The PDK used here is IHP SG13G2 with a modified .lib file: the timing, capacitance and power values were changed, while the .lef, .gds and wire RC files are unchanged. All results below are for the modified .lib, and differ from what the original PDK gives.

File: src/rtl/ten_eth_tx_hdr_ins.sv
// Prepends a 14-byte Ethernet header to a 64-bit payload stream, realigns the payload
// by 6 bytes behind it, and zero-pads short frames up to P_MIN_LEN bytes (FCS excluded).
module ten_eth_tx_hdr_ins #(
  parameter int P_MIN_LEN = 60
) (
  input  logic        i_clk,
  input  logic        i_rst,
  input  logic [47:0] i_dst_mac,
  input  logic [47:0] i_src_mac,
  input  logic [15:0] i_eth_type,
  input  logic [63:0] s_axis_tdata,
  input  logic [7:0]  s_axis_tkeep,
  input  logic        s_axis_tlast,
  input  logic        s_axis_tvalid,
  output logic        s_axis_tready,
  output logic [63:0] m_axis_tdata,
  output logic [7:0]  m_axis_tkeep,
  output logic        m_axis_tlast,
  output logic        m_axis_tvalid,
  input  logic        m_axis_tready,
  output logic        o_busy,
  output logic [31:0] o_frame_cnt,
  output logic [2:0]  o_dbg_state
);

  localparam logic [2:0] S_IDLE    = 3'd0;
  localparam logic [2:0] S_HDR0    = 3'd1;
  localparam logic [2:0] S_HDR1    = 3'd2;
  localparam logic [2:0] S_PAYLOAD = 3'd3;
  localparam logic [2:0] S_FLUSH   = 3'd4;
  localparam logic [2:0] S_PAD     = 3'd5;

  logic [2:0]  state_q, state_d;
  logic [47:0] resid_q, resid_d;
  logic [2:0]  rcnt_q, rcnt_d;
  logic [15:0] byte_cnt_q, byte_cnt_d;
  logic [63:0] m_tdata_q, m_tdata_d;
  logic [7:0]  m_tkeep_q, m_tkeep_d;
  logic        m_tlast_q, m_tlast_d;
  logic        m_tvalid_q, m_tvalid_d;
  logic [31:0] frame_cnt_q, frame_cnt_d;

  // Both streams transfer a beat on a rising edge where valid and ready are both high;
  // a source holds its beat unchanged until that edge, and ready never depends on a
  // future transfer. The output register may take a new beat when it is empty or
  // draining, unless it holds the final beat of a frame (the next frame waits for IDLE).
  logic fin_pend, out_free, can_load;
  assign fin_pend      = m_tvalid_q & m_tlast_q;
  assign out_free      = m_axis_tready | ~m_tvalid_q;
  assign can_load      = out_free & ~fin_pend;
  assign s_axis_tready = ((state_q == S_HDR1) | (state_q == S_PAYLOAD)) & can_load;

  // Byte count of the incoming beat: run of ones from keep bit 0, minimum 1 on tlast.
  logic [3:0] lead_ones, in_cnt;
  always_comb begin
    lead_ones = 4'd0;
    for (int i = 7; i >= 0; i--) lead_ones = s_axis_tkeep[i] ? lead_ones + 4'd1 : 4'd0;
    if (!s_axis_tlast)          in_cnt = 4'd8;
    else if (lead_ones == 4'd0) in_cnt = 4'd1;
    else                        in_cnt = lead_ones;
  end

  // Candidate data beat: beat_bb valid bytes; beat_end marks the last payload byte.
  logic        beat_go, beat_end;
  logic [63:0] beat_raw, beat_data;
  logic [3:0]  beat_bb;
  always_comb begin
    beat_go  = 1'b0;
    beat_end = 1'b0;
    beat_raw = 64'd0;
    beat_bb  = 4'd8;
    case (state_q)
      S_HDR1, S_PAYLOAD: begin
        beat_go  = s_axis_tvalid & s_axis_tready;
        beat_raw = {s_axis_tdata[15:0], resid_q};
        beat_bb  = (in_cnt == 4'd1) ? 4'd7 : 4'd8;
        beat_end = s_axis_tlast & (in_cnt <= 4'd2);
      end
      S_FLUSH: begin
        beat_go  = can_load;
        beat_raw = {16'd0, resid_q};
        beat_bb  = {1'b0, rcnt_q};
        beat_end = 1'b1;
      end
      S_PAD: begin
        beat_go  = can_load;
        beat_bb  = 4'd0;
        beat_end = 1'b1;
      end
      default: ;
    endcase
  end

  // Frame end = max(bytes so far + beat bytes, P_MIN_LEN); final when it lands in this beat.
  logic [16:0] sum17, end_len, rem17, cnt_plus8;
  logic        is_final;
  logic [7:0]  keep_out;
  always_comb begin
    sum17     = {1'b0, byte_cnt_q} + 17'(beat_bb);
    end_len   = (sum17 > 17'(P_MIN_LEN)) ? sum17 : 17'(P_MIN_LEN);
    rem17     = end_len - {1'b0, byte_cnt_q};
    is_final  = beat_end & (rem17 <= 17'd8);
    keep_out  = is_final ? (8'hFF >> (4'd8 - rem17[3:0])) : 8'hFF;
    cnt_plus8 = {1'b0, byte_cnt_q} + 17'd8;
    for (int i = 0; i < 8; i++)
      beat_data[8*i +: 8] = (4'(i) < beat_bb) ? beat_raw[8*i +: 8] : 8'h00;
  end

  always_comb begin
    state_d     = state_q;
    resid_d     = resid_q;
    rcnt_d      = rcnt_q;
    byte_cnt_d  = byte_cnt_q;
    m_tdata_d   = m_tdata_q;
    m_tkeep_d   = m_tkeep_q;
    m_tlast_d   = m_tlast_q;
    m_tvalid_d  = m_tvalid_q;
    frame_cnt_d = frame_cnt_q;

    if (m_tvalid_q & m_axis_tready) m_tvalid_d = 1'b0;

    case (state_q)
      S_IDLE: begin
        if (s_axis_tvalid) begin
          // Header bytes go out MSB first; src[31:0] and EtherType become the
          // "residual" that HDR1 places ahead of the first two payload bytes.
          m_tdata_d  = {i_src_mac[39:32], i_src_mac[47:40],
                        i_dst_mac[7:0], i_dst_mac[15:8], i_dst_mac[23:16],
                        i_dst_mac[31:24], i_dst_mac[39:32], i_dst_mac[47:40]};
          resid_d    = {i_eth_type[7:0], i_eth_type[15:8],
                        i_src_mac[7:0], i_src_mac[15:8], i_src_mac[23:16], i_src_mac[31:24]};
          m_tkeep_d  = 8'hFF;
          m_tlast_d  = 1'b0;
          m_tvalid_d = 1'b1;
          byte_cnt_d = 16'd8;
          state_d    = S_HDR0;
        end
      end
      S_HDR0: if (m_tvalid_q & m_axis_tready) state_d = S_HDR1;
      default: ;
    endcase

    if (beat_go) begin
      m_tdata_d  = beat_data;
      m_tkeep_d  = keep_out;
      m_tlast_d  = is_final;
      m_tvalid_d = 1'b1;
      if (!is_final) byte_cnt_d = cnt_plus8[16] ? 16'hFFFF : cnt_plus8[15:0];
      if ((state_q == S_HDR1) || (state_q == S_PAYLOAD)) begin
        resid_d = s_axis_tdata[63:16];
        rcnt_d  = 3'(in_cnt - 4'd2);
      end
      if (is_final)          state_d = state_q;
      else if (beat_end)     state_d = S_PAD;
      else if (s_axis_tlast) state_d = S_FLUSH;
      else                   state_d = S_PAYLOAD;
    end

    if (fin_pend & m_axis_tready) begin
      state_d     = S_IDLE;
      byte_cnt_d  = 16'd0;
      frame_cnt_d = frame_cnt_q + 32'd1;
    end
  end

  always_ff @(posedge i_clk or negedge i_rst) begin
    if (!i_rst) begin
      state_q     <= S_IDLE;
      resid_q     <= 48'd0;
      rcnt_q      <= 3'd0;
      byte_cnt_q  <= 16'd0;
      m_tdata_q   <= 64'd0;
      m_tkeep_q   <= 8'd0;
      m_tlast_q   <= 1'b0;
      m_tvalid_q  <= 1'b0;
      frame_cnt_q <= 32'd0;
    end else begin
      state_q     <= state_d;
      resid_q     <= resid_d;
      rcnt_q      <= rcnt_d;
      byte_cnt_q  <= byte_cnt_d;
      m_tdata_q   <= m_tdata_d;
      m_tkeep_q   <= m_tkeep_d;
      m_tlast_q   <= m_tlast_d;
      m_tvalid_q  <= m_tvalid_d;
      frame_cnt_q <= frame_cnt_d;
    end
  end

  assign m_axis_tdata  = m_tdata_q;
  assign m_axis_tkeep  = m_tkeep_q;
  assign m_axis_tlast  = m_tlast_q;
  assign m_axis_tvalid = m_tvalid_q;
  assign o_busy        = (state_q != S_IDLE);
  assign o_frame_cnt   = frame_cnt_q;
  assign o_dbg_state   = state_q;

endmodule
File: config.mk
export PLATFORM = ihp-sg13g2
export DESIGN_NAME = ten_eth_tx_hdr_ins
export DESIGN_NICKNAME = d
export VERILOG_FILES = /design/src/rtl/ten_eth_tx_hdr_ins.sv
export SDC_FILE = /design/constraint.sdc
export NUM_CORES = 1
export LEC_CHECK = 0
export ABC_CLOCK_PERIOD_IN_PS = 3600
export BUFFER_PORTS_ARGS = -buffer_cell sg13g2_buf_4
export CORE_ASPECT_RATIO = 1.4
export CORE_MARGIN = 20
export CORE_UTILIZATION = 48
export CTS_CLUSTER_SIZE = 6
export DETAILED_ROUTE_END_ITERATION = 7
export LIB_FILES = /design/modified/sg13g2_stdcell_typ_1p20V_25C.lib
export PLACE_DENSITY_LB_ADDON = 0.1
export SYNTH_ARGS = -nofsm -noshare
export SYNTH_HDL_FRONTEND = slang
export SYNTH_SLANG_ARGS = --single-unit
File: constraint.sdc
create_clock -name i_clk -period 3.6 [get_ports i_clk]
set_clock_uncertainty 0.05 [all_clocks]
set_input_delay 0.72 -clock i_clk [delete_from_list [all_inputs] [get_ports i_clk]]
set_output_delay 0.72 -clock i_clk [all_outputs]
set_load 0.1 [all_outputs]
File: ihp-sg13g2_excerpts/config.mk
# Some lines of ihp-sg13g2/config.mk
# A value set with ?= is a default, which the design's own settings replace.
export DONT_USE_CELLS += \
sg13g2_lgcp_1 \
sg13g2_sighold \
sg13g2_slgcp_1 \
sg13g2_dfrbp_2
export IO_PLACER_V ?= Metal2
export IO_PLACER_H ?= Metal3
export CORE_MARGIN ?= 17.5
export PLACE_DENSITY ?= 0.65
export MIN_ROUTING_LAYER    ?= Metal2
export MAX_ROUTING_LAYER    ?= Metal5
File: ihp-sg13g2_excerpts/tech.lef
# Some lines of ihp-sg13g2/lef/sg13g2_tech.lef
LAYER Metal1
  TYPE ROUTING ;
  DIRECTION HORIZONTAL ;
  PITCH 0.42 ;
  WIDTH 0.16 ;
END Metal1
LAYER Metal2
  TYPE ROUTING ;
  DIRECTION VERTICAL ;
  PITCH 0.48 ;
  WIDTH 0.20 ;
END Metal2
LAYER Metal3
  TYPE ROUTING ;
  DIRECTION HORIZONTAL ;
  PITCH 0.42 ;
  WIDTH 0.20 ;
END Metal3
LAYER Metal4
  TYPE ROUTING ;
  DIRECTION VERTICAL ;
  PITCH 0.48 ;
  WIDTH 0.20 ;
END Metal4
LAYER Metal5
  TYPE ROUTING ;
  DIRECTION HORIZONTAL ;
  PITCH 0.42 ;
  WIDTH 0.20 ;
END Metal5
# Some lines of ihp-sg13g2/lef/sg13g2_stdcell.lef
SITE CoreSite
  CLASS CORE ;
  SIZE 0.48 BY 3.78 ;
END CoreSite
File: ihp-sg13g2_excerpts/setRC.tcl
# Some lines of ihp-sg13g2/setRC.tcl
# Resistance in kohm and capacitance in pF, per um of wire. Final timing uses extracted values instead.
set_layer_rc -layer Metal2 -resistance 2.53519E-03 -capacitance 1.69121E-04
set_layer_rc -layer Metal3 -resistance 1.54329E-03 -capacitance 1.82832E-04
set_layer_rc -layer Metal4 -resistance 6.31424E-04 -capacitance 1.66454E-04
set_layer_rc -layer Metal5 -resistance 6.84051E-04 -capacitance 8.57431E-05
set_wire_rc -signal -resistance 2.07259E-03 -capacitance 1.73072E-04
set_wire_rc -clock -resistance 2.48603E-03 -capacitance 1.44812E-04
File: ihp-sg13g2_excerpts/modified/cells.lib
/* Modified .lib (not the original IHP SG13G2 values) */
/* Excerpt of the modified library that the flow read. Cells: for some kinds of gate, the type with
   the most total area after synthesis of run 1. It also covers part of the worst setup path after
   layout of run 1. Delay tables are given for some arcs of that path, cut to the rows and columns
   near its slews and loads. Where several tables fit an arc's edges, the slowest sets its delay;
   tables that set no delay on this path are left out. Further tables are examples, with their first
   few index points only. Everything else is left out. */
/* /design/modified/sg13g2_stdcell_typ_1p20V_25C.lib (modified) */
library (sg13g2_stdcell_typ_1p20V_25C) {
  delay_model : table_lookup;
  capacitive_load_unit (1,pf);
  leakage_power_unit : "1pW";
  time_unit : "1ns";
  voltage_unit : "1V";
  input_threshold_pct_fall : 50;
  input_threshold_pct_rise : 50;
  nom_voltage : 1.2;
  output_threshold_pct_fall : 50;
  output_threshold_pct_rise : 50;
  slew_lower_threshold_pct_fall : 20;
  slew_lower_threshold_pct_rise : 20;
  slew_upper_threshold_pct_fall : 80;
  slew_upper_threshold_pct_rise : 80;
  power_lut_template (POWER_7x7ds1) {
    variable_1 : input_transition_time;
    variable_2 : total_output_net_capacitance;
  }
  lu_table_template (TIMING_DELAY_7x7ds1) {
    variable_1 : input_net_transition;
    variable_2 : total_output_net_capacitance;
  }
  power_lut_template (passive_POWER_7x1ds1) {
    variable_1 : input_transition_time;
  }
  cell (sg13g2_a221oi_1) {
    area : 14.5152;
    pin (Y) {
      direction : "output";
      function : "!((A1*A2)+(B1*B2)+C1)";
      timing () {
        related_pin : "A1";
        timing_sense : negative_unate;
        timing_type : combinational;
        when : "(A2 * B1 * !B2 * !C1)";
        cell_rise (TIMING_DELAY_7x7ds1) {
          index_1 ("0.0966, 0.174");
          index_2 ("0.001, 0.0234, 0.039");
          values ( \
            "0.224327, 0.560748, 0.789684", \
            "0.256986, 0.59885, 0.828272" \
          );
        }
      }
    }
    pin (A1) {
      direction : "input";
      capacitance : 0.00222491;
      rise_capacitance : 0.00220594;
      fall_capacitance : 0.00224389;
    }
    pin (A2) {
      direction : "input";
      capacitance : 0.00225185;
      rise_capacitance : 0.00228807;
      fall_capacitance : 0.00221564;
    }
    pin (B1) {
      direction : "input";
      capacitance : 0.0021934;
      rise_capacitance : 0.00218716;
      fall_capacitance : 0.00219964;
    }
    pin (B2) {
      direction : "input";
      capacitance : 0.00226544;
      rise_capacitance : 0.00231394;
      fall_capacitance : 0.00221696;
    }
    pin (C1) {
      direction : "input";
      capacitance : 0.00214193;
      rise_capacitance : 0.00220003;
      fall_capacitance : 0.00208382;
    }
  }
  cell (sg13g2_a22oi_1) {
    area : 10.8486;
    cell_leakage_power : 99.9828;
    pin (Y) {
      direction : "output";
      function : "!((A1*A2)+(B1*B2))";
      internal_power () {
        related_pin : "B2";
        rise_power (POWER_7x7ds1) {
          index_1 ("0.0186, 0.0966");
          index_2 ("0.001, 0.0234");
          values ( \
            "0.00281697, 0.00308297", \
            "0.0025287, 0.00283682" \
          );
        }
      }
    }
    pin (A1) {
      direction : "input";
      capacitance : 0.00232771;
      rise_capacitance : 0.00231043;
      fall_capacitance : 0.00234499;
    }
    pin (A2) {
      direction : "input";
      capacitance : 0.00232177;
      rise_capacitance : 0.0023603;
      fall_capacitance : 0.00228325;
    }
    pin (B1) {
      direction : "input";
      capacitance : 0.0022784;
      rise_capacitance : 0.00238129;
      fall_capacitance : 0.00217553;
    }
    pin (B2) {
      direction : "input";
      capacitance : 0.00226154;
      rise_capacitance : 0.00230909;
      fall_capacitance : 0.002214;
    }
  }
  cell (sg13g2_and2_1) {
    area : 9.072;
    cell_leakage_power : 112.84;
    pin (X) {
      direction : "output";
      function : "(A*B)";
    }
    pin (A) {
      direction : "input";
      capacitance : 0.00259341;
      rise_capacitance : 0.00259526;
      fall_capacitance : 0.00259155;
    }
    pin (B) {
      direction : "input";
      capacitance : 0.00258684;
      rise_capacitance : 0.00264129;
      fall_capacitance : 0.00253239;
    }
  }
  cell (sg13g2_and4_1) {
    area : 14.5152;
    pin (X) {
      direction : "output";
      function : "(A*B*C*D)";
      timing () {
        related_pin : "C";
        timing_sense : positive_unate;
        timing_type : combinational;
        cell_rise (TIMING_DELAY_7x7ds1) {
          index_1 ("0.0186, 0.0966, 0.174");
          index_2 ("0.001, 0.0234, 0.039");
          values ( \
            "0.143818, 0.232026, 0.279853", \
            "0.173824, 0.262338, 0.310504", \
            "0.196695, 0.286426, 0.334722" \
          );
        }
      }
    }
    pin (A) {
      direction : "input";
      capacitance : 0.00241717;
      rise_capacitance : 0.00240353;
      fall_capacitance : 0.0024308;
    }
    pin (B) {
      direction : "input";
      capacitance : 0.00254571;
      rise_capacitance : 0.00258087;
      fall_capacitance : 0.00251054;
    }
    pin (C) {
      direction : "input";
      capacitance : 0.00254101;
      rise_capacitance : 0.00258567;
      fall_capacitance : 0.00249636;
    }
    pin (D) {
      direction : "input";
      capacitance : 0.00254913;
      rise_capacitance : 0.00260342;
      fall_capacitance : 0.00249484;
    }
  }
  cell (sg13g2_buf_1) {
    area : 7.2576;
    cell_leakage_power : 135.69;
    pin (X) {
      direction : "output";
      function : "A";
    }
    pin (A) {
      direction : "input";
      capacitance : 0.00187861;
      rise_capacitance : 0.00190297;
      fall_capacitance : 0.00185426;
    }
  }
  cell (sg13g2_buf_8) {
    area : 23.5872;
    pin (X) {
      direction : "output";
      function : "A";
      timing () {
        related_pin : "A";
        timing_sense : positive_unate;
        timing_type : combinational;
        cell_rise (TIMING_DELAY_7x7ds1) {
          index_1 ("0.0966, 0.174");
          index_2 ("0.001, 0.1872");
          values ( \
            "0.10211, 0.182788", \
            "0.128921, 0.211739" \
          );
        }
      }
    }
    pin (A) {
      direction : "input";
      capacitance : 0.0071096;
      rise_capacitance : 0.00722835;
      fall_capacitance : 0.00699086;
    }
  }
  cell (sg13g2_dfrbpq_1) {
    area : 48.9888;
    cell_leakage_power : 418.623;
    pin (Q) {
      direction : "output";
      function : "IQ";
    }
    pin (CLK) {
      direction : "input";
      capacitance : 0.00274198;
      rise_capacitance : 0.00293966;
      fall_capacitance : 0.00251136;
      internal_power () {
        rise_power (passive_POWER_7x1ds1) {
          index_1 ("0.0186, 0.0966, 0.174");
          values ( \
            "0.00751182, 0.00724914, 0.00726709" \
          );
        }
      }
    }
    pin (D) {
      direction : "input";
      capacitance : 0.00140542;
      rise_capacitance : 0.00139543;
      fall_capacitance : 0.00141542;
    }
    pin (RESET_B) {
      direction : "input";
      capacitance : 0.00503579;
      rise_capacitance : 0.00504562;
      fall_capacitance : 0.0050276;
    }
    ff (IQ,IQN) {
      clear : "RESET_B'";
      clocked_on : "CLK";
      next_state : "D";
    }
  }
  cell (sg13g2_dfrbpq_2) {
    area : 50.8032;
    pin (Q) {
      direction : "output";
      function : "IQ";
      timing () {
        related_pin : "CLK";
        timing_sense : non_unate;
        timing_type : rising_edge;
        cell_rise (TIMING_DELAY_7x7ds1) {
          index_1 ("0.0186, 0.0966");
          index_2 ("0.001, 0.0468");
          values ( \
            "0.298113, 0.425856", \
            "0.36495, 0.492677" \
          );
        }
      }
    }
    pin (CLK) {
      direction : "input";
      capacitance : 0.00275127;
      rise_capacitance : 0.00294928;
      fall_capacitance : 0.00252025;
    }
    pin (D) {
      direction : "input";
      capacitance : 0.00140905;
      rise_capacitance : 0.0013992;
      fall_capacitance : 0.00141891;
    }
    pin (RESET_B) {
      direction : "input";
      capacitance : 0.00507941;
      rise_capacitance : 0.00508967;
      fall_capacitance : 0.00507087;
    }
    ff (IQ,IQN) {
      clear : "RESET_B'";
      clocked_on : "CLK";
      next_state : "D";
    }
  }
  cell (sg13g2_inv_1) {
    area : 5.4432;
    cell_leakage_power : 68.6735;
    pin (Y) {
      direction : "output";
      function : "!(A)";
      timing () {
        related_pin : "A";
        timing_sense : negative_unate;
        timing_type : combinational;
        cell_rise (TIMING_DELAY_7x7ds1) {
          index_1 ("0.0186, 0.0966, 0.174");
          index_2 ("0.001, 0.0234, 0.039");
          values ( \
            "0.0228268, 0.0942356, 0.142232", \
            "0.0442151, 0.141391, 0.1913", \
            "0.0548998, 0.178743, 0.234473" \
          );
        }
      }
      internal_power () {
        related_pin : "A";
        rise_power (POWER_7x7ds1) {
          index_1 ("0.0186, 0.0966");
          index_2 ("0.001, 0.0234, 0.039");
          values ( \
            "0.000956573, 0.00123009, 0.00122633", \
            "0.00095629, 0.00107784, 0.00112613" \
          );
        }
      }
    }
    pin (A) {
      direction : "input";
      capacitance : 0.00301082;
      rise_capacitance : 0.00306516;
      fall_capacitance : 0.0029565;
    }
  }
  cell (sg13g2_mux2_1) {
    area : 18.144;
    cell_leakage_power : 310.387;
    pin (X) {
      direction : "output";
      function : "(!S*A0)+(S*A1)";
      timing () {
        related_pin : "A0";
        timing_sense : positive_unate;
        timing_type : combinational;
        cell_rise (TIMING_DELAY_7x7ds1) {
          index_1 ("0.0186, 0.0966");
          index_2 ("0.001, 0.0234");
          values ( \
            "0.114311, 0.216491", \
            "0.165695, 0.268357" \
          );
        }
      }
    }
    pin (A0) {
      direction : "input";
      capacitance : 0.00233566;
      rise_capacitance : 0.00237133;
      fall_capacitance : 0.00229999;
    }
    pin (A1) {
      direction : "input";
      capacitance : 0.00242307;
      rise_capacitance : 0.0024586;
      fall_capacitance : 0.00238755;
    }
    pin (S) {
      direction : "input";
      capacitance : 0.00424226;
      rise_capacitance : 0.00428114;
      fall_capacitance : 0.00420339;
    }
  }
  cell (sg13g2_nand2_1) {
    area : 7.2576;
    cell_leakage_power : 116.181;
    pin (Y) {
      direction : "output";
      function : "!(A*B)";
    }
    pin (A) {
      direction : "input";
      capacitance : 0.00271277;
      rise_capacitance : 0.00275198;
      fall_capacitance : 0.00267357;
    }
    pin (B) {
      direction : "input";
      capacitance : 0.00279943;
      rise_capacitance : 0.00291027;
      fall_capacitance : 0.00268859;
    }
  }
  cell (sg13g2_nand3_1) {
    area : 9.072;
    pin (Y) {
      direction : "output";
      function : "!(A*B*C)";
      timing () {
        related_pin : "A";
        timing_sense : negative_unate;
        timing_type : combinational;
        cell_fall (TIMING_DELAY_7x7ds1) {
          index_1 ("0.0186, 0.0966, 0.174");
          index_2 ("0.001, 0.0234");
          values ( \
            "0.0496404, 0.203675", \
            "0.0784453, 0.245302", \
            "0.0967655, 0.285132" \
          );
        }
      }
    }
    pin (A) {
      direction : "input";
      capacitance : 0.00270698;
      rise_capacitance : 0.0027408;
      fall_capacitance : 0.00267317;
    }
    pin (B) {
      direction : "input";
      capacitance : 0.00282892;
      rise_capacitance : 0.00292802;
      fall_capacitance : 0.00272983;
    }
    pin (C) {
      direction : "input";
      capacitance : 0.00280042;
      rise_capacitance : 0.00291423;
      fall_capacitance : 0.0026866;
    }
  }
  cell (sg13g2_nor2_1) {
    area : 7.2576;
    cell_leakage_power : 76.2896;
    pin (Y) {
      direction : "output";
      function : "!(A+B)";
    }
    pin (A) {
      direction : "input";
      capacitance : 0.00297987;
      rise_capacitance : 0.00295194;
      fall_capacitance : 0.0030078;
    }
    pin (B) {
      direction : "input";
      capacitance : 0.00286068;
      rise_capacitance : 0.00293291;
      fall_capacitance : 0.00278843;
    }
  }
  cell (sg13g2_nor3_1) {
    area : 9.072;
    pin (Y) {
      direction : "output";
      function : "!(A+B+C)";
      timing () {
        related_pin : "C";
        timing_sense : negative_unate;
        timing_type : combinational;
        cell_fall (TIMING_DELAY_7x7ds1) {
          index_1 ("0.0186, 0.0966");
          index_2 ("0.001, 0.0234, 0.039");
          values ( \
            "0.0412849, 0.126821, 0.184266", \
            "0.0820425, 0.206636, 0.269321" \
          );
        }
      }
    }
    pin (A) {
      direction : "input";
      capacitance : 0.00295076;
      rise_capacitance : 0.00291073;
      fall_capacitance : 0.00299078;
    }
    pin (B) {
      direction : "input";
      capacitance : 0.00296181;
      rise_capacitance : 0.0029524;
      fall_capacitance : 0.00297124;
    }
    pin (C) {
      direction : "input";
      capacitance : 0.00284078;
      rise_capacitance : 0.00291666;
      fall_capacitance : 0.00276491;
    }
  }
  cell (sg13g2_o21ai_1) {
    area : 9.072;
    cell_leakage_power : 89.9144;
    pin (Y) {
      direction : "output";
      function : "!((A1+A2)*B1)";
      timing () {
        related_pin : "A2";
        timing_sense : negative_unate;
        timing_type : combinational;
        cell_fall (TIMING_DELAY_7x7ds1) {
          index_1 ("0.174, 0.3294");
          index_2 ("0.001, 0.0234");
          values ( \
            "0.091831, 0.241135", \
            "0.110168, 0.297935" \
          );
        }
      }
    }
    pin (A1) {
      direction : "input";
      capacitance : 0.00286582;
      rise_capacitance : 0.00294455;
      fall_capacitance : 0.00278708;
    }
    pin (A2) {
      direction : "input";
      capacitance : 0.00283951;
      rise_capacitance : 0.00299841;
      fall_capacitance : 0.00268061;
    }
    pin (B1) {
      direction : "input";
      capacitance : 0.00272819;
      rise_capacitance : 0.00280468;
      fall_capacitance : 0.00265169;
    }
  }
  cell (sg13g2_or2_1) {
    area : 9.072;
    cell_leakage_power : 83.8734;
    pin (X) {
      direction : "output";
      function : "(A+B)";
      timing () {
        related_pin : "A";
        timing_sense : positive_unate;
        timing_type : combinational;
        cell_rise (TIMING_DELAY_7x7ds1) {
          index_1 ("0.0186, 0.0966, 0.174");
          index_2 ("0.001, 0.0234");
          values ( \
            "0.071022, 0.15415", \
            "0.117848, 0.201635", \
            "0.148046, 0.232929" \
          );
        }
      }
    }
    pin (A) {
      direction : "input";
      capacitance : 0.00278969;
      rise_capacitance : 0.00277901;
      fall_capacitance : 0.00280035;
    }
    pin (B) {
      direction : "input";
      capacitance : 0.00259575;
      rise_capacitance : 0.00265432;
      fall_capacitance : 0.00253716;
    }
  }
  cell (sg13g2_xnor2_1) {
    area : 14.5152;
    cell_leakage_power : 255.145;
    pin (Y) {
      direction : "output";
      function : "!(A^B)";
      timing () {
        related_pin : "A";
        timing_sense : positive_unate;
        timing_type : combinational;
        when : "B";
        cell_rise (TIMING_DELAY_7x7ds1) {
          index_1 ("0.174, 0.3294, 0.6408");
          index_2 ("0.001, 0.0234");
          values ( \
            "0.172645, 0.269347", \
            "0.21492, 0.314677", \
            "0.273334, 0.382838" \
          );
        }
      }
    }
    pin (A) {
      direction : "input";
      capacitance : 0.00528448;
      rise_capacitance : 0.00531568;
      fall_capacitance : 0.00525328;
    }
    pin (B) {
      direction : "input";
      capacitance : 0.00478301;
      rise_capacitance : 0.00480303;
      fall_capacitance : 0.00476299;
    }
  }
}
The following results are with the modified .lib, not the original.
== The excerpt's cells in the synthesized netlist of run 1 ==
{| class="wikitable"
|+ Cells by type
! library cell !! count !! total area (um2)
|-
| dfrbpq_1 || 176 || 8,622.0
|-
| a22oi_1 || 162 || 1,757.5
|-
| inv_1 || 134 || 729.4
|-
| nand2_1 || 100 || 725.8
|-
| o21ai_1 || 80 || 725.8
|-
| buf_1 || 78 || 566.1
|-
| nand3_1 || 46 || 417.3
|-
| xnor2_1 || 25 || 362.9
|-
| nor2_1 || 33 || 239.5
|-
| a221oi_1 || 16 || 232.2
|-
| and2_1 || 22 || 199.6
|-
| buf_8 || 7 || 165.1
|-
| nor3_1 || 16 || 145.2
|-
| mux2_1 || 5 || 90.7
|-
| and4_1 || 6 || 87.1
|-
| or2_1 || 5 || 45.4
|-
| other types (19) || 136 || 1,587.6
|-
| total || 1,047 || 16,699.1
|}

== Cell delays on the worst setup path of the routed design of run 1 ==
Loads are pin plus wire capacitance. Wire resistance can move a delay away from a plain table lookup.

* Path kind: reg2reg
* Launch clock arrival: 0.3803 ns

{| class="wikitable"
|+ Arc by arc
! library cell !! timing arc !! edge in and out !! wire delay to the input (ns) !! input slew (ns) !! fanout !! output load (pF) !! arc delay (ns) !! output arrival (ns)
|-
| dfrbpq_2 || CLK->Q || rise->rise || 0.0000 || 0.0326 || 6 || 0.0243 || 0.3748 || 0.7551
|-
| nor2b_2 || B_N->Y || rise->rise || 0.0004 || 0.1083 || 2 || 0.0116 || 0.2624 || 1.0179
|-
| nand3_1 || A->Y || rise->fall || 0.0002 || 0.1168 || 2 || 0.0068 || 0.1280 || 1.1461
|-
| a221oi_1 || A1->Y || fall->rise || 0.0000 || 0.1031 || 2 || 0.0073 || 0.3214 || 1.4675
|-
| o21ai_1 || A2->Y || rise->fall || 0.0001 || 0.2668 || 3 || 0.0107 || 0.1770 || 1.6445
|-
| buf_2 || A->X || fall->fall || 0.0002 || 0.1268 || 2 || 0.0079 || 0.1266 || 1.7713
|-
| a21o_1 || A2->X || fall->fall || 0.0001 || 0.0315 || 1 || 0.0035 || 0.1876 || 1.9589
|-
| a221oi_1 || B2->Y || fall->rise || 0.0000 || 0.0501 || 1 || 0.0038 || 0.2387 || 2.1977
|-
| buf_2 || A->X || rise->rise || 0.0000 || 0.1932 || 2 || 0.0165 || 0.1599 || 2.3576
|-
| nand3_1 || C->Y || rise->fall || 0.0002 || 0.0541 || 2 || 0.0074 || 0.1220 || 2.4798
|-
| a221oi_1 || B1->Y || fall->rise || 0.0001 || 0.1238 || 1 || 0.0069 || 0.3038 || 2.7836
|-
| xnor2_1 || A->Y || rise->rise || 0.0001 || 0.2602 || 2 || 0.0073 || 0.2237 || 3.0074
|-
| a21o_2 || A2->X || rise->rise || 0.0001 || 0.1528 || 5 || 0.0348 || 0.3328 || 3.3403
|-
| buf_8 || A->X || rise->rise || 0.0012 || 0.1438 || 4 || 0.0121 || 0.1233 || 3.4648
|-
| buf_1 || A->X || rise->rise || 0.0000 || 0.0281 || 3 || 0.0150 || 0.1032 || 3.5680
|-
| buf_1 || A->X || rise->rise || 0.0001 || 0.0750 || 1 || 0.0060 || 0.0966 || 3.6648
|-
| and4_1 || C->X || rise->rise || 0.0000 || 0.0387 || 1 || 0.0070 || 0.1754 || 3.8402
|-
| nor3_1 || C->Y || rise->fall || 0.0001 || 0.0568 || 1 || 0.0031 || 0.0709 || 3.9112
|}

* Data arrival time: 3.9112 ns
* Required time: 3.6364 ns
* Slack: -0.2748 ns

The following results are with the modified .lib, not the original.
==> results.cfg, run 1 <==
[critical_path]
critPathLaunchType = flip-flop
crit_slowest_cell = dfrbpq_2
critPathTopFamily = compound AO/OA/AOI/OAI gates
r2r_slack_ns = -0.27
crit_required_ns = 3.64
endpoint_kind = flip-flop
crit_cells = 17
critPathMostFrequentCell = a221oi_1
crit_type = reg2reg
crit_fanout = 6
slowest_delay_ns = 0.37
crit_chain = nor2b_2, nand3_1, a221oi_1, o21ai_1, buf_2, a21o_1, a221oi_1, buf_2, nand3_1, a221oi_1, xnor2_1, a21o_2, buf_8, buf_1, buf_1, and4_1, nor3_1
cp_data_arrival_time_ns = 3.91
worst-path-buf-inv = 5
reg2reg_depth = 17

[power_and_ir_drop]
irDropWorstVdd_mv = 14.57
p_leak_uw = 0.7430
powerDensity_nw_per_um2 = 356.0

[routing]
avgViaCountPerCell = 6.042
routed_wl_mm = 44.56
drtIter0Drc = 610
firstDrtPassIters = 5
metal2_length_mm = 23.93
drc = 0
post_drt_wl_per_cell_um = 29.01
wl_metal3_mm = 18.99
dr_total_vias = 9280
ant_nets = 0
route.metal4.wl_mm = 1.636

[worst_hold_path]
min_delay_path_depth = 2
hp-class = reg2reg

[clock_network]
root_buffer = buf_8
ctsHoldBuffers = 0
numCtsBuffers = 49
clock_sinks = 176
cts_tree = built
clkTransAtPathRegs_ns = 0.03
cts_max_level = 5
clock_latency_ns = 0.38
clockBufferDepth = 3

[finish]
post-route-cell-area_um2 = 23570
area_delta_synth_final_pct = 41.11
utilization_pct = 69.49
drive_gt1_share_pct = 25.91
fillers = 1692
num_antenna_cells = 0
layout.nets = 1711
multi_input_area_um2 = 6554
seq_area_um2 = 8640
fin_cells = 1536

[logic_synthesis]
syn_nets = 1236
synth.distinct_cells = 35
synth_ff_type = dfrbpq_1
synth-seq-cells = 176
yosys_warnings = 1
syn_area_um2 = 16710
syn_area_per_cell_um2 = 15.96
synth_cells = 1047
yosysSeqAreaShare_pct = 51.63

[floorplanning]
die_y_um = 260.7
die_area_um2 = 51540
io_pins = 300
taps = 0
fp.dieW_um = 197.7
core_region_area_um2 = 33920
num_rows = 57
initial_core_util_pct = 49.25

[job]
cap_violations = 0

[global_route]
grt_max_degree = 17
grt_pass1_vias = 9274
grt.total_usage_pct = 11.30
grt_first_pass_wirelength_mm = 66.51
antenna_found_initial = 0
grt-ovfl-total = 0

[timing]
fmax_mhz = 258.1
slew_violations = 0
timing.setup.tns_ns = -3.075
holdWs_ns = 0.4202
hold_viol = 0
fin_crit_sh_pct = 107.6
setup_ws_ns = -0.2748
max-slew-margin-rel_pct = 72.91
rsz0062_at_grt = true
drv_fanout = 1
tightest_slew_ns = 0.6794
period_needed_ns = 3.875
setup-violations-final = 24

[place]
dp_cells = 1442
hpwlAfterDp_mm = 36.07
place_area_um2 = 21660
portBuffers = 299
finalWeightedCongestion = 0.5958

[run_status]
status = complete, but fails checks
violations = max-fanout violations, negative setup slack
## worst paths after layout
check / start / to
max in group asynchronous: i_rst / m_axis_tdata[30]$_DFFE_PN0P_
min in group asynchronous: i_rst / byte_cnt_q[3]$_DFF_PN0_
hold reg to reg: m_axis_tdata[28]$_DFFE_PN0P_ / m_axis_tdata[28]$_DFFE_PN0P_
setup reg to reg: o_dbg_state[1]$_DFFE_PN0P_ / byte_cnt_q[4]$_DFF_PN0_
hold / removal: m_axis_tdata[28]$_DFFE_PN0P_ / m_axis_tdata[28]$_DFFE_PN0P_
setup / recovery: o_dbg_state[1]$_DFFE_PN0P_ / byte_cnt_q[4]$_DFF_PN0_
## Yosys cell counts, types with 9 or more instances
cell	n	share of area (%)
nand4_1	9	0.59
nand2_1	100	4.3
buf_1	78	3.4
a21oi_1	32	1.7
dfrbpq_1	176	52
a221oi_1	16	1.4
a22oi_1	162	11
inv_1	134	4.4
and3_1	13	0.99
nor3_1	16	0.87
a21o_1	29	2.2
xor2_1	13	1.1
nand3_1	46	2.5
and2_1	22	1.2
xnor2_1	25	2.2
nor2_1	33	1.4
o21ai_1	80	4.3
## worst min-delay path, cell delays in order, from the launching register on
cell,delay [ns]
dfrbpq_1,0.31
nand2_1,0.05
o21ai_1,0.05
## layout by cell type (no fill, tap or decap), types with 16 or more instances in the layout
master	count
a21o_1	28
a21oi_1	27
a221oi_1	16
a22oi_1	162
and2_1	22
buf_1	203
buf_16	16
buf_4	299
buf_8	38
dfrbpq_1	166
inv_1	150
nand2_1	100
nand3_1	46
nor2_1	32
o21ai_1	80
xnor2_1	25
## per-stage QoR
stage                     power (µW)  setup WS [ns]
after floorplan                 5216        -0.4370
after global placement          6247        -0.2417
after detailed placement        6306        -0.3889
after CTS                       8251        -0.1078
after global routing            8811        -0.4929
final                           8392        -0.2748
## per-layer routing
metal,GRT usage (%),share of wire (%)
Metal5,0,0
Metal4,0.06807,3.7
Metal3,16.82,43
Metal2,29.69,54
## registers in the layout, indices dropped and copies added, names as in the netlist
register	cells
m_axis_tkeep	8
m_axis_tvalid	1
o_dbg_state	3
m_axis_tdata	64
o_frame_cnt	32
resid_q	48
byte_cnt_q	16
rcnt_q	3
m_axis_tlast	1
## timing repair
item | 4_1_cts | 5_1_grt
setup endpoints to repair | 20 | 28
gates cloned | 0 | 0
setup buffers | 20 | 12
resized for setup | 4 | 15
pin swaps | 11 | 15
## cell families after synthesis
group / after synthesis / synth area share (%)
buffers and inverters: 231 / 9.529
AND/OR/NAND/NOR: 277 / 14.70
XOR/XNOR: 38 / 3.303
AO/OA/AOI/OAI: 320 / 20.29
flip-flops: 176 / 51.63
multiplexers: 5 / 0.5433
## power breakdown
| part | total (µW) | internal [µW] | switching (µW) |
|---|---|---|---|
| registers | 2680 | 2450 | 232 |
| logic | 3830 | 1260 | 2570 |
| clock network | 1880 | 1270 | 610 |
## cell type report
| class | count | area share (%) |
|---|---|---|
| Timing Repair Buffer | 521 | 25.70 |
| Sequential cell | 176 | 36.65 |
| Multi-Input combinational cell | 640 | 27.80 |
| Inverter | 134 | 3.094 |
| Clock buffer | 49 | 6.381 |
| Clock inverter | 16 | 0.3695 |
Note: power is estimated with default switching activity, not from simulation.
==> run 2, diff against run 1 <==
--- a/config.mk
+++ b/config.mk
@@ -9,7 +9,8 @@
 export BUFFER_PORTS_ARGS = -buffer_cell sg13g2_buf_4
 export CORE_ASPECT_RATIO = 1.4
 export CORE_MARGIN = 20
-export CORE_UTILIZATION = 48
+export CORE_UTILIZATION = 49
+export CTS_BUF_LIST = sg13g2_buf_4 sg13g2_buf_8
 export CTS_CLUSTER_SIZE = 6
 export DETAILED_ROUTE_END_ITERATION = 7
 export LIB_FILES = /design/modified/sg13g2_stdcell_typ_1p20V_25C.lib
The following results are with the modified .lib, not the original.
==> run 2 against run 1 <==
  * The flow still finishes with violations (max-fanout violations, negative setup slack)
  * Core utilization down 0.51 points
  * Sequential share of layout area is 0.73 points higher
  * Final area is 1.9% lower
  * Die area decreased by 1.7%
  * Worst setup slack better by 0.094 ns
  * Wire length grew 1.0%
  * Clock power fell by 19%
  * Flip-flop and latch count did not move
  * Clock-buffer cell count is the same
==> results.cfg, run 2 (same netlist as run 1, synthesis figures left out) <==
[clock_network]
cts_max_level = 5
clkTransAtPathRegs_ns = 0.03
clock_latency_ns = 0.32
clockBufferDepth = 3
cts_tree = built
root_buffer = buf_8
clock_sinks = 176
numCtsBuffers = 49

[critical_path]
crit_required_ns = 3.57
worstReg2RegStart = o_dbg_state[1]$_DFFE_PN0P_
crit_fanout = 7
critPathLaunchType = flip-flop
crit_type = reg2reg
r2r_slack_ns = -0.18
reg2reg_depth = 15
cp_data_arrival_time_ns = 3.76
r2r_end = byte_cnt_q[14]$_DFF_PN0_
endpoint_kind = flip-flop

[place]
finalWeightedCongestion = 0.6049
hpwlAfterDp_mm = 36.91
portBuffers = 299
place_area_um2 = 21610

[global_route]
grt-ovfl-total = 0
antenna_found_initial = 0
grt_max_degree = 17
grt.total_usage_pct = 11.60
grt_pass1_vias = 9192
grt_first_pass_wirelength_mm = 66.89

[finish]
layout_commonest_cell = buf_4
layout.nets = 1695
area_delta_synth_final_pct = 38.36
largest_reg_flops = 64
num_antenna_cells = 0
post-route-cell-area_um2 = 23110
drive_gt1_share_pct = 26.45
final_cell_mix = 299 x buf_4, 189 x buf_1, 166 x dfrbpq_1

[floorplanning]
initial_core_util_pct = 49.85
core_region_area_um2 = 33510
io_pins = 300
fp.dieW_um = 196.1
die_area_um2 = 50670
num_rows = 57
die_y_um = 258.5
taps = 0

[run_status]
violations = max-fanout violations, negative setup slack
status = complete, but fails checks

[worst_hold_path]
min_delay_path_depth = 2
min_from = m_axis_tdata[29]$_DFFE_PN0P_
whs_endpoint = m_axis_tdata[29]$_DFFE_PN0P_
hp-class = reg2reg

[timing]
setup_ws_ns = -0.1812
setup-violations-final = 22
rsz0062_at_grt = true
tightest_slew_ns = 0.5496
drv_fanout = 1
hold_viol = 0
period_needed_ns = 3.781
max-slew-margin-rel_pct = 78.08
fin_crit_sh_pct = 105.0
slew_violations = 0
fmax_mhz = 264.5

[power_and_ir_drop]
power_uw = 7948
powerDensity_nw_per_um2 = 343.9
irDropWorstVdd_mv = 10.74
p_leak_uw = 0.7362

[routing]
drtIter0Drc = 620
ant_nets = 0
routed_wl_mm = 45.01
avgViaCountPerCell = 6.104
drc = 0
dr_total_vias = 9278
post_drt_wl_per_cell_um = 29.61
firstDrtPassIters = 4

[job]
cap_violations = 0
[run 2: final cells by class]
| type | count | area [µm²] |
|---|---|---|
| clock buffer | 49 | 1156 |
| clock inverter | 16 | 87.09 |
| fill | 1662 | 10390 |
| inverter | 134 | 729.4 |
| multi-input combinational | 640 | 6592 |
| sequential | 176 | 8640 |
| timing repair buffer | 505 | 5910 |
[run 2: what timing repair did]
item / in CTS / in global routing
gates resized for setup: 9 / 12
hold endpoints to repair: 0 / 0
pin swaps: 17 / 19
setup endpoints to repair: 19 / 27
setup buffers: 12 / 8
hold buffers: 0 / 0
[run 2: layer usage]
layer / track usage [%] / up-vias / wire length [µm]
Metal1: - / 4705 / -
Metal2: 30.91 / 4297 / 23710
Metal3: 16.93 / 276 / 19140
Metal4: 0.3282 / 0 / 2168
Metal5: 0 / - / 0
[run 2: metrics by stage]
stage / util [%] / hold WS (ns) / TNS (ns) / setup WS, ns / cells
finish: 68.98 / 0.4170 / -1.410 / -0.1812 / 1520
CTS: 68.64 / 0.4246 / -1.567 / -0.1417 / 1512
floorplan: - / 0.4352 / -5.633 / -0.4370 / 1047
global placement: 64.51 / 0.4018 / -3.944 / -0.2401 / 1436
global route: 68.98 / 0.4442 / -8.423 / -0.4448 / 1520
detailed placement: 64.51 / 0.4091 / -6.725 / -0.3803 / 1436
[run 2: worst max-delay path by stage]
| stage | start | endpoint | slack (ns) | cells past startpoint |
|---|---|---|---|---|
| detailed placement | s_axis_tkeep[0] | byte_cnt_q[12]$_DFF_PN0_ | -0.38 | 14 |
| floorplan | m_axis_tready | o_frame_cnt[31]$_DFFE_PN0P_ | -0.44 | 14 |
| global placement | s_axis_tlast | byte_cnt_q[12]$_DFF_PN0_ | -0.24 | 15 |
| finish | o_dbg_state[1]$_DFFE_PN0P_ | byte_cnt_q[14]$_DFF_PN0_ | -0.18 | 15 |
| CTS | o_dbg_state[1]$_DFFE_PN0P_ | byte_cnt_q[5]$_DFF_PN0_ | -0.14 | 14 |
| global route | o_dbg_state[1]$_DFFE_PN0P_ | byte_cnt_q[12]$_DFF_PN0_ | -0.44 | 14 |
[run 2: critical path, stage by stage, from the launching register on]
cell      delay [ns]
dfrbpq_2        0.36
nor2b_2         0.25
nand3_1         0.14
a221oi_1        0.32
o21ai_1         0.23
a21o_1          0.25
a221oi_1        0.29
buf_2           0.18
a21o_1          0.18
nand3b_1        0.14
a221oi_1        0.30
a21o_2          0.26
buf_8           0.11
buf_1           0.07
nand3_1         0.08
a221oi_1        0.28
[run 2: report_power, final]
| group | switching (µW) | internal, µW |
|---|---|---|
| sequential | 230 | 2450 |
| clock | 555 | 964 |
| combinational | 2560 | 1190 |
==> run 3, diff against run 2 <==
--- a/config.mk
+++ b/config.mk
@@ -13,8 +13,9 @@
 export CTS_BUF_LIST = sg13g2_buf_4 sg13g2_buf_8
 export CTS_CLUSTER_SIZE = 6
 export DETAILED_ROUTE_END_ITERATION = 7
+export GPL_TIMING_DRIVEN = 0
 export LIB_FILES = /design/modified/sg13g2_stdcell_typ_1p20V_25C.lib
-export PLACE_DENSITY_LB_ADDON = 0.1
+export PLACE_DENSITY = 0.8
 export SYNTH_ARGS = -nofsm -noshare
 export SYNTH_HDL_FRONTEND = slang
 export SYNTH_SLANG_ARGS = --single-unit
The following results are with the modified .lib, not the original.
==> run 3 against run 2 <==
  * The run still ends with max-fanout violations, negative setup slack unresolved
  * Wire length up 13%
  * Hold slack improved by 0.0050 ns
  * First-iteration DRC count is 17% higher
  * Clock-buffer cell count did not move
  * Flip-flop and latch count is the same
  * Die area is the same
  * Core utilization is 3.0 points higher
  * Final area is 4.4% higher
  * Combinational power is 20% higher
  * Maximum frequency is 9.0% lower
  * Critical endpoint unchanged
  * Largest power group unchanged
  * Highest routed layer is now Metal5
==> results.cfg, run 3 (same netlist as run 1, synthesis figures left out) <==
[job]
cap_violations = 0

[timing]
fin_crit_sh_pct = 115.5
fmax_mhz = 240.6
setup_ws_ns = -0.5564
period_needed_ns = 4.156
holdWs_ns = 0.4221
setup-violations-final = 28
rsz0062_at_grt = true
max-slew-margin-rel_pct = 64.01
drv_fanout = 2
hold_viol = 0
slew_violations = 0
tightest_slew_ns = 0.9024
timing.setup.tns_ns = -10.52

[power_and_ir_drop]
powerDensity_nw_per_um2 = 360.2
power_frac_comb_pct = 51.7
p_sw_share_pct = 41.89
pwr-share-clk_pct = 17.7
power_uw = 8690
irDropWorstVdd_mv = 6.518
pwr-share-seq_pct = 30.6
p_leak_uw = 0.7324
power.internal_uw = 5049
switchingPower_uw = 3641

[worst_hold_path]
whs_endpoint = m_axis_tdata[31]$_DFFE_PN0P_
min_from = m_axis_tdata[31]$_DFFE_PN0P_
hp-class = reg2reg
min_delay_path_depth = 2

[clock_network]
root_buffer = buf_8
clock_sinks = 176
cts_tree = built
clkTransAtPathRegs_ns = 0.03
clockBufferDepth = 3
cts_max_level = 5
numCtsBuffers = 49
clock_latency_ns = 0.32
ctsHoldBuffers = 0

[critical_path]
slowest_delay_ns = 0.35
r2r_slack_ns = -0.53
r2r_end = byte_cnt_q[14]$_DFF_PN0_
crit_chain = buf_2, buf_2, inv_1, nor3_2, buf_1, buf_1, nor3_1, nor4_1, o21ai_1, a221oi_1, buf_2, nand3_1, a221oi_1, xnor2_1, a21o_1, buf_8, buf_16, buf_16, buf_2, nand3_1, a221oi_1
crit_fanout = 8
critPathLaunchType = input pin
cp_data_arrival_time_ns = 4.12
reg2reg_depth = 21
endpoint_kind = flip-flop
critPathTopFamily = compound AO/OA/AOI/OAI gates
critPathMostFrequentCell = buf_2
worstReg2RegStart = o_dbg_state[1]$_DFFE_PN0P_
worst-path-buf-inv = 10
crit_required_ns = 3.57
crit_slowest_cell = a221oi_1
crit_type = in2reg

[place]
finalWeightedCongestion = 0.5892
portBuffers = 296
place_ws_ns = -1.271
hpwlAfterDp_mm = 38.60

[routing]
firstDrtPassIters = 4
drc = 0
ant_nets = 0
post_drt_wl_per_cell_um = 31.77
drtIter0Drc = 725
metal2_length_mm = 25.55
dr_total_vias = 10160
routed_wl_mm = 50.68
route.metal4.wl_mm = 5.351
avgViaCountPerCell = 6.370
wl_metal3_mm = 19.72

[global_route]
grt.total_usage_pct = 13.06
antenna_found_initial = 0
grt_pass1_vias = 9868
grt_first_pass_wirelength_mm = 74.39
grt-ovfl-total = 0
grt_max_degree = 17

[finish]
utilization_pct = 72.01
largest_reg_flops = 64
drive_gt1_share_pct = 27.59
layout.nets = 1770
num_antenna_cells = 0
layout_commonest_cell = buf_4
final_cell_mix = 301 x buf_4, 239 x buf_1, 166 x dfrbpq_1
area_delta_synth_final_pct = 44.44

[floorplanning]
die_area_um2 = 50670
core_region_area_um2 = 33510
initial_core_util_pct = 49.85
fp.dieW_um = 196.1
taps = 0
die_y_um = 258.5
io_pins = 300
num_rows = 57

[run_status]
status = complete, but fails checks
violations = max-fanout violations, negative setup slack
-- run 3: changes by cell type in the layout (fill, tap and decap cells not counted), moves of 3 or more --
| cell | before | now |
|---|---|---|
| buf_8 | 52 | 62 |
| buf_2 | 14 | 21 |
| buf_1 | 189 | 239 |
| a21oi_1 | 26 | 23 |
| a21oi_2 | 7 | 10 |
| buf_16 | 0 | 6 |
-- run 3: metrics by stage --
stage                     area [µm²]  instances
after global placement         21130       1343
final                          24130       1595
after detailed placement       21790       1435
after CTS                      23990       1591
after floorplan                16830       1047
after global routing           24130       1595
-- run 3: layout make-up --
class | count | area [µm²]
timing repair buffer | 487 | 5988
sequential | 176 | 8640
inverter | 134 | 729.4
clock buffer | 49 | 1156
clock inverter | 16 | 87.09
multi-input combinational | 640 | 6644
fill | 1467 | 9379
buffer | 93 | 885.4
-- run 3: worst max-delay path by stage --
stage | end | slack, ns | startpoint | cells after the start
after floorplan | o_frame_cnt[31]$_DFFE_PN0P_ | -0.44 | m_axis_tready | 14
after global placement | byte_cnt_q[14]$_DFF_PN0_ | -0.84 | s_axis_tkeep[0] | 18
after detailed placement | byte_cnt_q[14]$_DFF_PN0_ | -1.27 | s_axis_tlast | 19
after CTS | byte_cnt_q[14]$_DFF_PN0_ | -0.33 | o_dbg_state[1]$_DFFE_PN0P_ | 21
after global routing | byte_cnt_q[5]$_DFF_PN0_ | -0.74 | o_dbg_state[1]$_DFFE_PN0P_ | 20
final | byte_cnt_q[14]$_DFF_PN0_ | -0.56 | s_axis_tlast | 21
-- run 3: tightest hold or removal path, cell delays in order, from the launching register on --
cell and delay (ns):
dfrbpq_1 0.31, nand2_1 0.05, o21ai_1 0.05
-- run 3: what timing repair did --
| item | in CTS | in global routing |
|---|---|---|
| setup buffers | 101 | 19 |
| gates resized for setup | 51 | 23 |
| hold endpoints to repair | 0 | 0 |
| pin swaps | 38 | 32 |
| endpoints found under the setup margin | 50 | 50 |
| gates cloned | 0 | 0 |
-- run 3: layer usage --
| metal | up-vias | track usage [%] | part of all wire (%) |
|---|---|---|---|
| Metal5 | - | 0 | 0.11 |
| Metal4 | 7 | 1.872 | 11 |
| Metal3 | 583 | 17.52 | 39 |
| Metal2 | 4704 | 35.32 | 50 |
| Metal1 | 4866 | - | - |
-- run 3: power by group through the flow --
stage               clock [µW]  combinational, µW  sequential [µW]
floorplan                    0               1400             3810
global placement             0               3650             2640
detailed placement           0               3840             2660
CTS                       1540               4290             2650
global route              1630               4780             2700
finish                    1540               4500             2660
